<file path="src/rtl/move_sequencer.sv">
`default_nettype none
// +--------------------------------------------------------------------------+
// | move_sequencer: unpacks a batch of 4-bit move codes into face turns      |
// | Revision 1.0                                                             |
// +--------------------------------------------------------------------------+
module move_sequencer #(
    parameter int NUM_SLOTS = 50,
    parameter int CODE_W    = 4
) (
    input  logic                        clock,
    input  logic                        reset_n,
    input  logic [NUM_SLOTS*CODE_W-1:0] moves,
    input  logic                        new_moves,
    input  logic                        move_ready,
    output logic                        move_valid,
    output logic [2:0]                  move_face,
    output logic                        move_dir,
    output logic                        busy,
    output logic                        batch_done,
    output logic [5:0]                  moves_issued,
    output logic                        overrun,
    output logic                        bad_code
);

    localparam int IDX_W = $clog2(NUM_SLOTS);
    localparam logic [IDX_W-1:0] LAST_SLOT = IDX_W'(NUM_SLOTS - 1);

    typedef enum logic [1:0] {
        IDLE  = 2'd0,
        SCAN  = 2'd1,
        ISSUE = 2'd2,
        DONE  = 2'd3
    } state_t;

    state_t                      state;
    logic [NUM_SLOTS*CODE_W-1:0] buffer;
    logic [IDX_W-1:0]            index;
    logic [CODE_W-1:0]           code;
    logic                        is_turn;
    logic                        is_bad;

    assign code    = buffer[index*CODE_W +: CODE_W];
    assign is_turn = (code >= CODE_W'(2)) && (code <= CODE_W'(13));
    assign is_bad  = (code >= CODE_W'(14));

    always_ff @(posedge clock or negedge reset_n) begin
        if (!reset_n) begin
            state        <= IDLE;
            buffer       <= '0;
            index        <= LAST_SLOT;
            move_valid   <= 1'b0;
            move_face    <= 3'd0;
            move_dir     <= 1'b0;
            busy         <= 1'b0;
            batch_done   <= 1'b0;
            moves_issued <= 6'd0;
            overrun      <= 1'b0;
            bad_code     <= 1'b0;
        end else begin
            // A load attempt in any non-idle state, DONE included, is dropped.
            if (new_moves && state != IDLE)
                overrun <= 1'b1;

            case (state)
                IDLE: begin
                    if (new_moves) begin
                        buffer       <= moves;
                        index        <= LAST_SLOT;
                        moves_issued <= 6'd0;
                        busy         <= 1'b1;
                        state        <= SCAN;
                    end
                end
                SCAN: begin
                    if (is_turn) begin
                        move_face  <= code[3:1] - 3'd1;
                        move_dir   <= code[0];
                        move_valid <= 1'b1;
                        state      <= ISSUE;
                    end else begin
                        if (is_bad)
                            bad_code <= 1'b1;
                        if (index == '0) begin
                            batch_done <= 1'b1;
                            state      <= DONE;
                        end else begin
                            index <= index - 1'b1;
                        end
                    end
                end
                ISSUE: begin
                    if (move_ready) begin
                        move_valid   <= 1'b0;
                        moves_issued <= moves_issued + 6'd1;
                        if (index == '0) begin
                            batch_done <= 1'b1;
                            state      <= DONE;
                        end else begin
                            index <= index - 1'b1;
                            state <= SCAN;
                        end
                    end
                end
                DONE: begin
                    batch_done <= 1'b0;
                    busy       <= 1'b0;
                    state      <= IDLE;
                end
                default: state <= IDLE;
            endcase
        end
    end

endmodule
`default_nettype wire

</file>
<file path="config.mk">
export PLATFORM = asap7
export DESIGN_NAME = move_sequencer
export DESIGN_NICKNAME = d
export VERILOG_FILES = /design/src/rtl/move_sequencer.sv
export SDC_FILE = /design/constraint.sdc
export NUM_CORES = 1
export LEC_CHECK = 0
export BUFFER_PORTS_ARGS = -buffer_cell BUFx2_ASAP7_75t_R
export CORE_MARGIN = 3
export CORE_UTILIZATION = 55
export CORNER = BC
export CTS_CLUSTER_DIAMETER = 20
export CTS_CLUSTER_SIZE = 28
export DETAILED_ROUTE_END_ITERATION = 8
export PLACE_DENSITY = 0.79
export SLEW_MARGIN = 20
export SYNTH_ARGS = -nofsm -noshare
export SYNTH_HDL_FRONTEND = slang
export SYNTH_SLANG_ARGS = --single-unit
</file>
<file path="constraint.sdc">
# times in ps, capacitances in fF
create_clock -name clock -period 685 [get_ports clock]
set_input_delay 137 -clock clock [delete_from_list [all_inputs] [get_ports clock]]
set_output_delay 137 -clock clock [all_outputs]
set_load 2 [all_outputs]
</file>
==> results of run 1 <==
==> synthesized netlist by cell type (2+ instances only) <==
| library cell | number |
|---|---|
| AND4x1 | 3 |
| BUFx2 | 73 |
| BUFx12f | 2 |
| AND2x2 | 29 |
| AO32x1 | 7 |
| NOR2x1 | 211 |
| BUFx3 | 8 |
| AO22x1 | 3 |
| OAI21x1 | 34 |
| AO221x1 | 14 |
| AO211x2 | 2 |
| XOR2x2 | 2 |
| OA211x2 | 59 |
| AO222x2 | 2 |
| OR4x1 | 4 |
| AO21x1 | 238 |
| OR5x1 | 2 |
| XNOR2x2 | 2 |
| OA22x2 | 4 |
| DFFASRHQNx1 | 223 |
| OA21x2 | 14 |
| AND3x1 | 15 |
| OR2x2 | 31 |
| AOI21x1 | 6 |
| OR3x1 | 20 |
| BUFx6f | 4 |
| NAND2x1 | 68 |
| INVx1 | 84 |
| OAI22x1 | 2 |
==> cell families (layout without fill, tap and decap cells) <==
family | count (synthesis) | count (layout)
XOR/XNOR | 4 | 4
flip-flops | 223 | 223
other | 1 | 223
buffers and inverters | 174 | 327
AND/OR/NAND/NOR | 384 | 384
AO/OA/AOI/OAI | 390 | 390
==> cell type report <==
class / instances / area [µm²] / share of cell area [%]
sequential: 223 / 84.5 / 43.3
multi-input combinational: 778 / 74.0 / 37.9
timing repair buffer: 229 / 17.5 / 8.98
tie: 223 / 9.75 / 5.00
inverter: 86 / 3.81 / 1.95
tap: 128 / 3.73 / 1.91
clock buffer: 12 / 1.78 / 0.911
==> critical path, stage by stage (launching register included) <==
cell and delay (ps):
DFFASRHQNx1 124, INVx3 76, OA211x2 65, OR3x1 21, AO32x1 24, OA22x2 24
AND4x1 13, AO32x2 42, NOR2x2 29, AO211x2 26
==> power groups by stage <==
stage | Clock [W] | Sequential [W] | Combinational [W]
floorplan | 0 | 0.000992 | 0.00107
global placement | 0 | 0.00104 | 0.00114
detailed placement | 0 | 0.00104 | 0.00115
CTS | 0.000210 | 0.00103 | 0.00116
global route | 0.000221 | 0.00104 | 0.00122
finish | 0.000208 | 0.00103 | 0.00117
==> metrics by stage <==
step                total power (W)  cell area, µm²  hold WS [ps]  worst slack, ps  util [%]
global route                0.00248             195          40.6              190      64.6
floorplan                   0.00206             179          36.9              400         -
finish                      0.00241             195          39.2              196      64.6
CTS                         0.00239             195          39.2              213      64.3
global placement            0.00218             193          38.6              225      63.8
detailed placement          0.00219             193          39.0              218      63.8
==> sequential cells by signal, summed over array words and instances, names as in the netlist <==
name	count
bad_code	1
batch_done	1
buffer	200
busy	1
index	6
move_dir	1
move_face	3
move_valid	1
moves_issued	6
overrun	1
state	2
==> per-layer routing <==
layer / GRT usage [%] / vias to the layer above
M1: - / 4450
M2: 19.1 / 6483
M3: 15.2 / 854
M4: 4.53 / 191
M5: 5.47 / 8
M6: 0 / 0
M7: 0 / -
==> worst paths after layout <==
kind                               from           end  slack, ps  cells after the start
max                            index[0]      index[2]        196                      9
min                        move_face[1]  move_face[1]         39                      1
max reg2reg                    index[0]      index[2]        196                      9
min reg2reg                move_face[1]  move_face[1]         39                      1
max in group asynchronous       reset_n    buffer[24]        445                      4
min in group asynchronous       reset_n   buffer[137]         69                      1
==> reports/qor.yml, run 1 <==
outcome: "completed"
totalWireLength_mm: 4.25
syn_to_final_growth_pct: 15.1
cts.sinks: 223
synth-compound-area-share_pct: 23.3
clockPowerShare_pct: 8.7
ys_top_cells_by_area: "DFFASRHQNx1 50%, AO21x1 12%, NOR2x1 11%"
finalSetupViolations: 0
clkLatencyLatePin_ps: 68
cts_made_buffers: 11
synthXorXnorAreaFrac_pct: 0.378
grt_pass1_wl_mm: 6.29
tns_ps: 0
coreArea_um2: 302
critPathKind: "reg2reg"
syn_avg_cell_area_um2: 0.144
ys_seq_area_share_pct: 49.9
cp-end-kind: "flip-flop"
drcViolationCount: 0
slew_viol_final: 0
syn_inst: 1176
yosysWarnings: 1
power.density_mw_per_mm2: 12300
finalHoldViolations: 0
stdcell_count: 1679
cts_setup_buffers: 0
die-area_um2: 555
mostFrequentLayoutCells: "238 x AO21x1, 223 x DFFASRHQNx1, 223 x TIEHIx1"
ys_ff_latch: 223
cts_tree: "built"
cts_max_level: 1
synthAdderAreaFrac_pct: 0
synth_cell_types: 39
m2_length_mm: 1.38
comb_power_share_pct: 48.6
cts.clk_slew.worst_paths_ps: 23
grt_max_degree: 111
die_h_um: 23.6
dieWidth_um: 23.6
via_per_inst: 7.14
switching_share_pct: 38.4
ctsHoldBuffers: 0
post-route-period-util_pct: 71.4
pin_count: 219
synth_top_cell_by_area: "DFFASRHQNx1"
cp_max_fo: 51
worstMarginPinSlew_ps: 228
nFillCells: 1629
p_int_w: 0.00148
gr-total-overflow: 0
cts_buffer_depth: 3
dp_cells: 1665
mostFrequentLayoutCell: "AO21x1"
post_cts_resized: 0
start_util_pct: 56.1
avgRoutedWirePerCell_um: 2.53
synth_comb_area_leader: "compound AO/OA/AOI/OAI gates"
routabilityCongestion: 0.565
num-nets-final: 1756
min_period_ps: 489
drv_cap: 0
ant_nets: 0
synthFlopType: "DFFASRHQNx1"
syn_area_um2: 170
start_kind: "flip-flop"
first_pass_iters: 4
leakage_nw: 88.3
synth_top_cell_area_share_pct: 49.9
arrival_ps: 542
seq_power_share_pct: 42.7
route.m3.wl_mm: 1.77
num_vias: 12000
grtUsageTotal_pct: 8.88
synth-simple-area-share_pct: 19.9
hp-class: "reg2reg"
grt_pass1_vias: 10800
root_buffer: "BUFx4"
drive_gt1_share_pct: 25.3
p_sw_w: 0.000924
num_rows: 64
relSlewSlack_pct: 28.8
rsz0062_at_grt: "no"
dp.final_hpwl_mm: 3.19
synthArstFlopShare_pct: 100
diodes: 0
finClkSkew_ps: 5.63
m4_length_um: 651
cp.required_ps: 738
vdd_ir_drop_max_v: 0.00328
drt_iter0_drc: 530
portBuffers: 218
max_freq_mhz: 2040
Note: power is estimated with default switching activity, not from simulation.
==> run 2, diff against run 1 <==
clock period = 483 ps   (was 685 ps; I/O delays follow)
==> reports/qor.yml, run 2 (synthesis gave the netlist of run 1 again) <==
outcome: "completed"
cp_max_fo: 97
gr-total-overflow: 0
root_buffer: "BUFx4"
leakage_nw: 88.8
num_vias: 12100
slew_viol_final: 0
vdd_ir_drop_max_v: 0.00510
totalWireLength_mm: 4.23
finalSetupViolations: 0
rsz0062_at_grt: "no"
cts_setup_buffers: 0
nFillCells: 1648
drive_gt1_share_pct: 25.5
drt_iter0_drc: 395
top_register: "buffer"
power.density_mw_per_mm2: 17500
grt_pass1_vias: 10800
largestRegisters: "buffer (200), index (6), moves_issued (6)"
largest_reg_flops: 200
pin_count: 219
die_h_um: 23.6
diodes: 0
start_kind: "flip-flop"
cts_buffer_depth: 3
cp-end-kind: "flip-flop"
finClkSkew_ps: 6.56
dieWidth_um: 23.6
cts_made_buffers: 11
num-nets-final: 1760
dp.final_hpwl_mm: 3.21
drcViolationCount: 0
tns_ps: 0
drv_cap: 0
ant_nets: 0
cp.required_ps: 541
min_period_ps: 389
coreArea_um2: 302
grtUsageTotal_pct: 8.89
cts.sinks: 223
grt_pass1_wl_mm: 6.32
post-route-period-util_pct: 80.5
first_pass_iters: 4
avgRoutedWirePerCell_um: 2.51
num_rows: 64
die-area_um2: 555
mostFrequentLayoutCells: "238 x AO21x1, 223 x DFFASRHQNx1, 223 x TIEHIx1"
portBuffers: 218
worstMarginPinSlew_ps: 213
max_freq_mhz: 2570
start_util_pct: 56.1
routabilityCongestion: 0.588
cts.clk_slew.worst_paths_ps: 27
clkLatencyLatePin_ps: 68
via_per_inst: 7.20
relSlewSlack_pct: 33.5
post_cts_resized: 0
hp-class: "in2reg"
ctsHoldBuffers: 0
grt_max_degree: 105
mostFrequentLayoutCell: "AO21x1"
critPathKind: "reg2reg"
arrival_ps: 447
syn_to_final_growth_pct: 15.4
holdWs_ps: 38.9
cts_max_level: 1
finalHoldViolations: 0
cts_tree: "built"
run 2: through the flow:
step | cells | worst slack [ps] | utilization (%) | area, µm² | power, W
4_1_cts | 1683 | 125 | 64.7 | 196 | 0.00341
3_5_place_dp | 1671 | 128 | 64.1 | 194 | 0.00313
5_1_grt | 1683 | 104 | 64.7 | 196 | 0.00353
6_report | 1683 | 94.1 | 64.7 | 196 | 0.00342
3_3_place_gp | 1671 | 129 | 64.1 | 194 | 0.00311
2_1_floorplan | 1398 | 198 | - | 179 | 0.00293
run 2: per-layer routing:
layer / track usage [%] / wire [µm] / up-vias
M1: - / - / 4458
M2: 18.3 / 1360 / 6623
M3: 15.7 / 1810 / 848
M4: 5.10 / 645 / 188
M5: 5.18 / 414 / 4
M6: 0 / 0 / 0
M7: 0 / 0 / -
run 2: final cells by class:
| class | instances | area [µm²] | share of cell area [%] |
|---|---|---|---|
| sequential | 223 | 84.5 | 43.2 |
| timing repair buffer | 233 | 18.1 | 9.22 |
| clock buffer | 12 | 1.78 | 0.909 |
| tie | 223 | 9.75 | 4.98 |
| inverter | 86 | 3.81 | 1.94 |
| multi-input combinational | 778 | 74.0 | 37.8 |
| tap | 128 | 3.73 | 1.91 |
run 2: power breakdown:
part / switching [W] / internal (W) / total, W
combinational: 0.000836 / 0.000854 / 0.00169
sequential: 0.000287 / 0.00115 / 0.00144
clock: 0.000199 / 0.0000943 / 0.000293
total: 0.00132 / 0.00210 / 0.00342
run 2: final timing paths:
path                              start            to  slack, ps  cells past startpoint
setup / recovery               index[0]      index[2]         94                      9
hold / removal                moves[96]    buffer[96]         39                      2
setup reg to reg               index[0]      index[2]         94                      9
hold reg to reg            move_face[1]  move_face[1]         41                      1
max in group asynchronous       reset_n    buffer[47]        310                      2
min in group asynchronous       reset_n   buffer[141]         53                      1
run 2: critical path: stages (launching register included):
cell	delay, ps
DFFASRHQNx1	54
BUFx6f	38
OA211x2	62
OR3x1	22
AO32x1	27
OA22x2	24
AND4x1	12
AO32x2	43
NOR2x2	29
AO211x2	26
==> run 3, diff against run 2 <==
clock period = 360 ps   (was 483 ps; I/O delays follow)
==> reports/qor.yml, run 3 (synthesis gave the netlist of run 1 again) <==
outcome: "finished, violations left"
violations: "negative setup slack"
p_sw_w: 0.00178
post_cts_resized: 0
m3_usage_pct: 15.3
grt.m4_usage_pct: 5.00
cp.required_ps: 413
cts_max_level: 1
fin_util_pct: 65.2
start_kind: "flip-flop"
mostFrequentLayoutCell: "AO21x1"
seq_area_um2: 84.5
finalHoldViolations: 0
cts_buffer_depth: 3
totalWireLength_mm: 4.25
dpl_cell_area_um2: 195
relSlewSlack_pct: 42.2
comb_power_share_pct: 49.0
cp_max_fo: 60
cp_top_family: "compound AO/OA/AOI/OAI gates"
postLayoutCellArea_um2: 197
seq_power_share_pct: 42.3
syn_to_final_growth_pct: 16.2
cts_made_buffers: 11
min_period_ps: 374
avgRoutedWirePerCell_um: 2.51
p_int_w: 0.00282
path_cells: "BUFx6f -> OA211x2 -> OR3x1 -> AO32x1 -> OA22x2 -> AND4x1 -> AO32x2 -> NOR2x2 -> OA22x2"
portBuffers: 218
slew_viol_final: 0
grt_pass1_vias: 11000
grt_pass1_wl_mm: 6.31
drv_cap: 0
root_buffer: "BUFx4"
die-area_um2: 555
largestRegisters: "buffer (200), index (6), moves_issued (6)"
max_freq_mhz: 2680
start_util_pct: 56.1
vdd_ir_drop_max_v: 0.00574
nFillCells: 1667
post-route-period-util_pct: 104
clkLatencyLatePin_ps: 68
critPathKind: "reg2reg"
gr-total-overflow: 0
setup_ws_ps: -13.7
dp_cells: 1685
finalSetupViolations: 7
worstMarginPinSlew_ps: 185
diodes: 0
dieWidth_um: 23.6
grtUsagem2_pct: 18.4
rsz0062_at_grt: "no"
ctsHoldBuffers: 0
slowest_stage: "DFFASRHQNx1"
grt-busiest-layer: "M2"
cts.clk_slew.worst_paths_ps: 24
die_h_um: 23.6
largest_reg_flops: 200
finClkSkew_ps: 5.00
routabilityCongestion: 0.596
power.density_mw_per_mm2: 23300
drive_gt1_share_pct: 26.2
clockPowerShare_pct: 8.7
leakage_nw: 90.2
slowest_delay_ps: 58
switching_share_pct: 38.7
ant_nets: 0
hp-class: "in2reg"
num-nets-final: 1774
grt_max_degree: 86
num_rows: 64
cp-end-kind: "flip-flop"
arrival_ps: 427
drt_iter0_drc: 419
path_common_cell: "OA22x2"
num_vias: 12200
via_per_inst: 7.16
pin_count: 219
worst-path-buf-inv: 1
coreArea_um2: 302
grtUsageTotal_pct: 8.89
cts_tree: "built"
first_pass_iters: 4
multi_input_area_um2: 74.0
stdcell_count: 1697
top_register: "buffer"
dp.final_hpwl_mm: 3.33
drcViolationCount: 0
mostFrequentLayoutCells: "238 x AO21x1, 223 x DFFASRHQNx1, 223 x TIEHIx1"
cts.sinks: 223
## run 3: cell types whose count changed in the layout (fill, tap and decap cells not counted)
cell / change
BUFx6f: +3
BUFx3: +11
## run 3: path summary, 6_finish.rpt
| path | startpoint | end | slack, ps | cells past startpoint |
|---|---|---|---|---|
| min reg2reg | move_face[1] | move_face[1] | 40 | 1 |
| max reg2reg | index[0] | index[4] | -14 | 9 |
| max | index[0] | index[4] | -14 | 9 |
| min | moves[199] | buffer[199] | 14 | 2 |
| min in group asynchronous | reset_n | buffer[64] | 22 | 1 |
| max in group asynchronous | reset_n | buffer[22] | 233 | 2 |
## run 3: layer usage
| layer | part of all wire, % | vias to the layer above | routed length (µm) |
|---|---|---|---|
| M5 | 10 | 6 | 443 |
| M6 | 0 | 0 | 0 |
| M1 | - | 4486 | - |
| M3 | 42 | 843 | 1790 |
| M2 | 32 | 6614 | 1360 |
| M4 | 15 | 202 | 654 |
| M7 | 0 | - | 0 |
## run 3: metrics by stage
step | total power [W] | TNS, ps | setup slack [ps] | hold WS (ps)
after floorplan | 0.00393 | 0 | 75.1 | 36.9
after global placement | 0.00418 | 0 | 27.3 | 38.7
after detailed placement | 0.00420 | 0 | 24.7 | 39.3
after CTS | 0.00458 | 0 | 19.1 | 12.7
after global routing | 0.00475 | 0 | 0.363 | 10.8
final | 0.00460 | -45.0 | -13.7 | 13.9
## run 3: layout make-up
| cell class | count | area share [%] |
|---|---|---|
| Clock buffer | 12 | 0.903 |
| Inverter | 86 | 1.93 |
| Multi-Input combinational cell | 778 | 37.6 |
| Sequential cell | 223 | 42.9 |
| Tap cell | 128 | 1.89 |
| Tie cell | 223 | 4.95 |
| Timing Repair Buffer | 247 | 9.87 |
## run 3: what timing repair did
item,4_1_cts,5_1_grt
setup buffers,0,0
hold endpoints to repair,0,0
setup endpoints to repair,0,1
## run 3: power groups by stage
stage	clock network [W]	registers, W	logic (W)
3_3_place_gp	0	0.00197	0.00221
5_1_grt	0.000420	0.00197	0.00236
6_report	0.000398	0.00195	0.00225
2_1_floorplan	0	0.00189	0.00204
4_1_cts	0.000399	0.00194	0.00224
3_5_place_dp	0	0.00197	0.00223
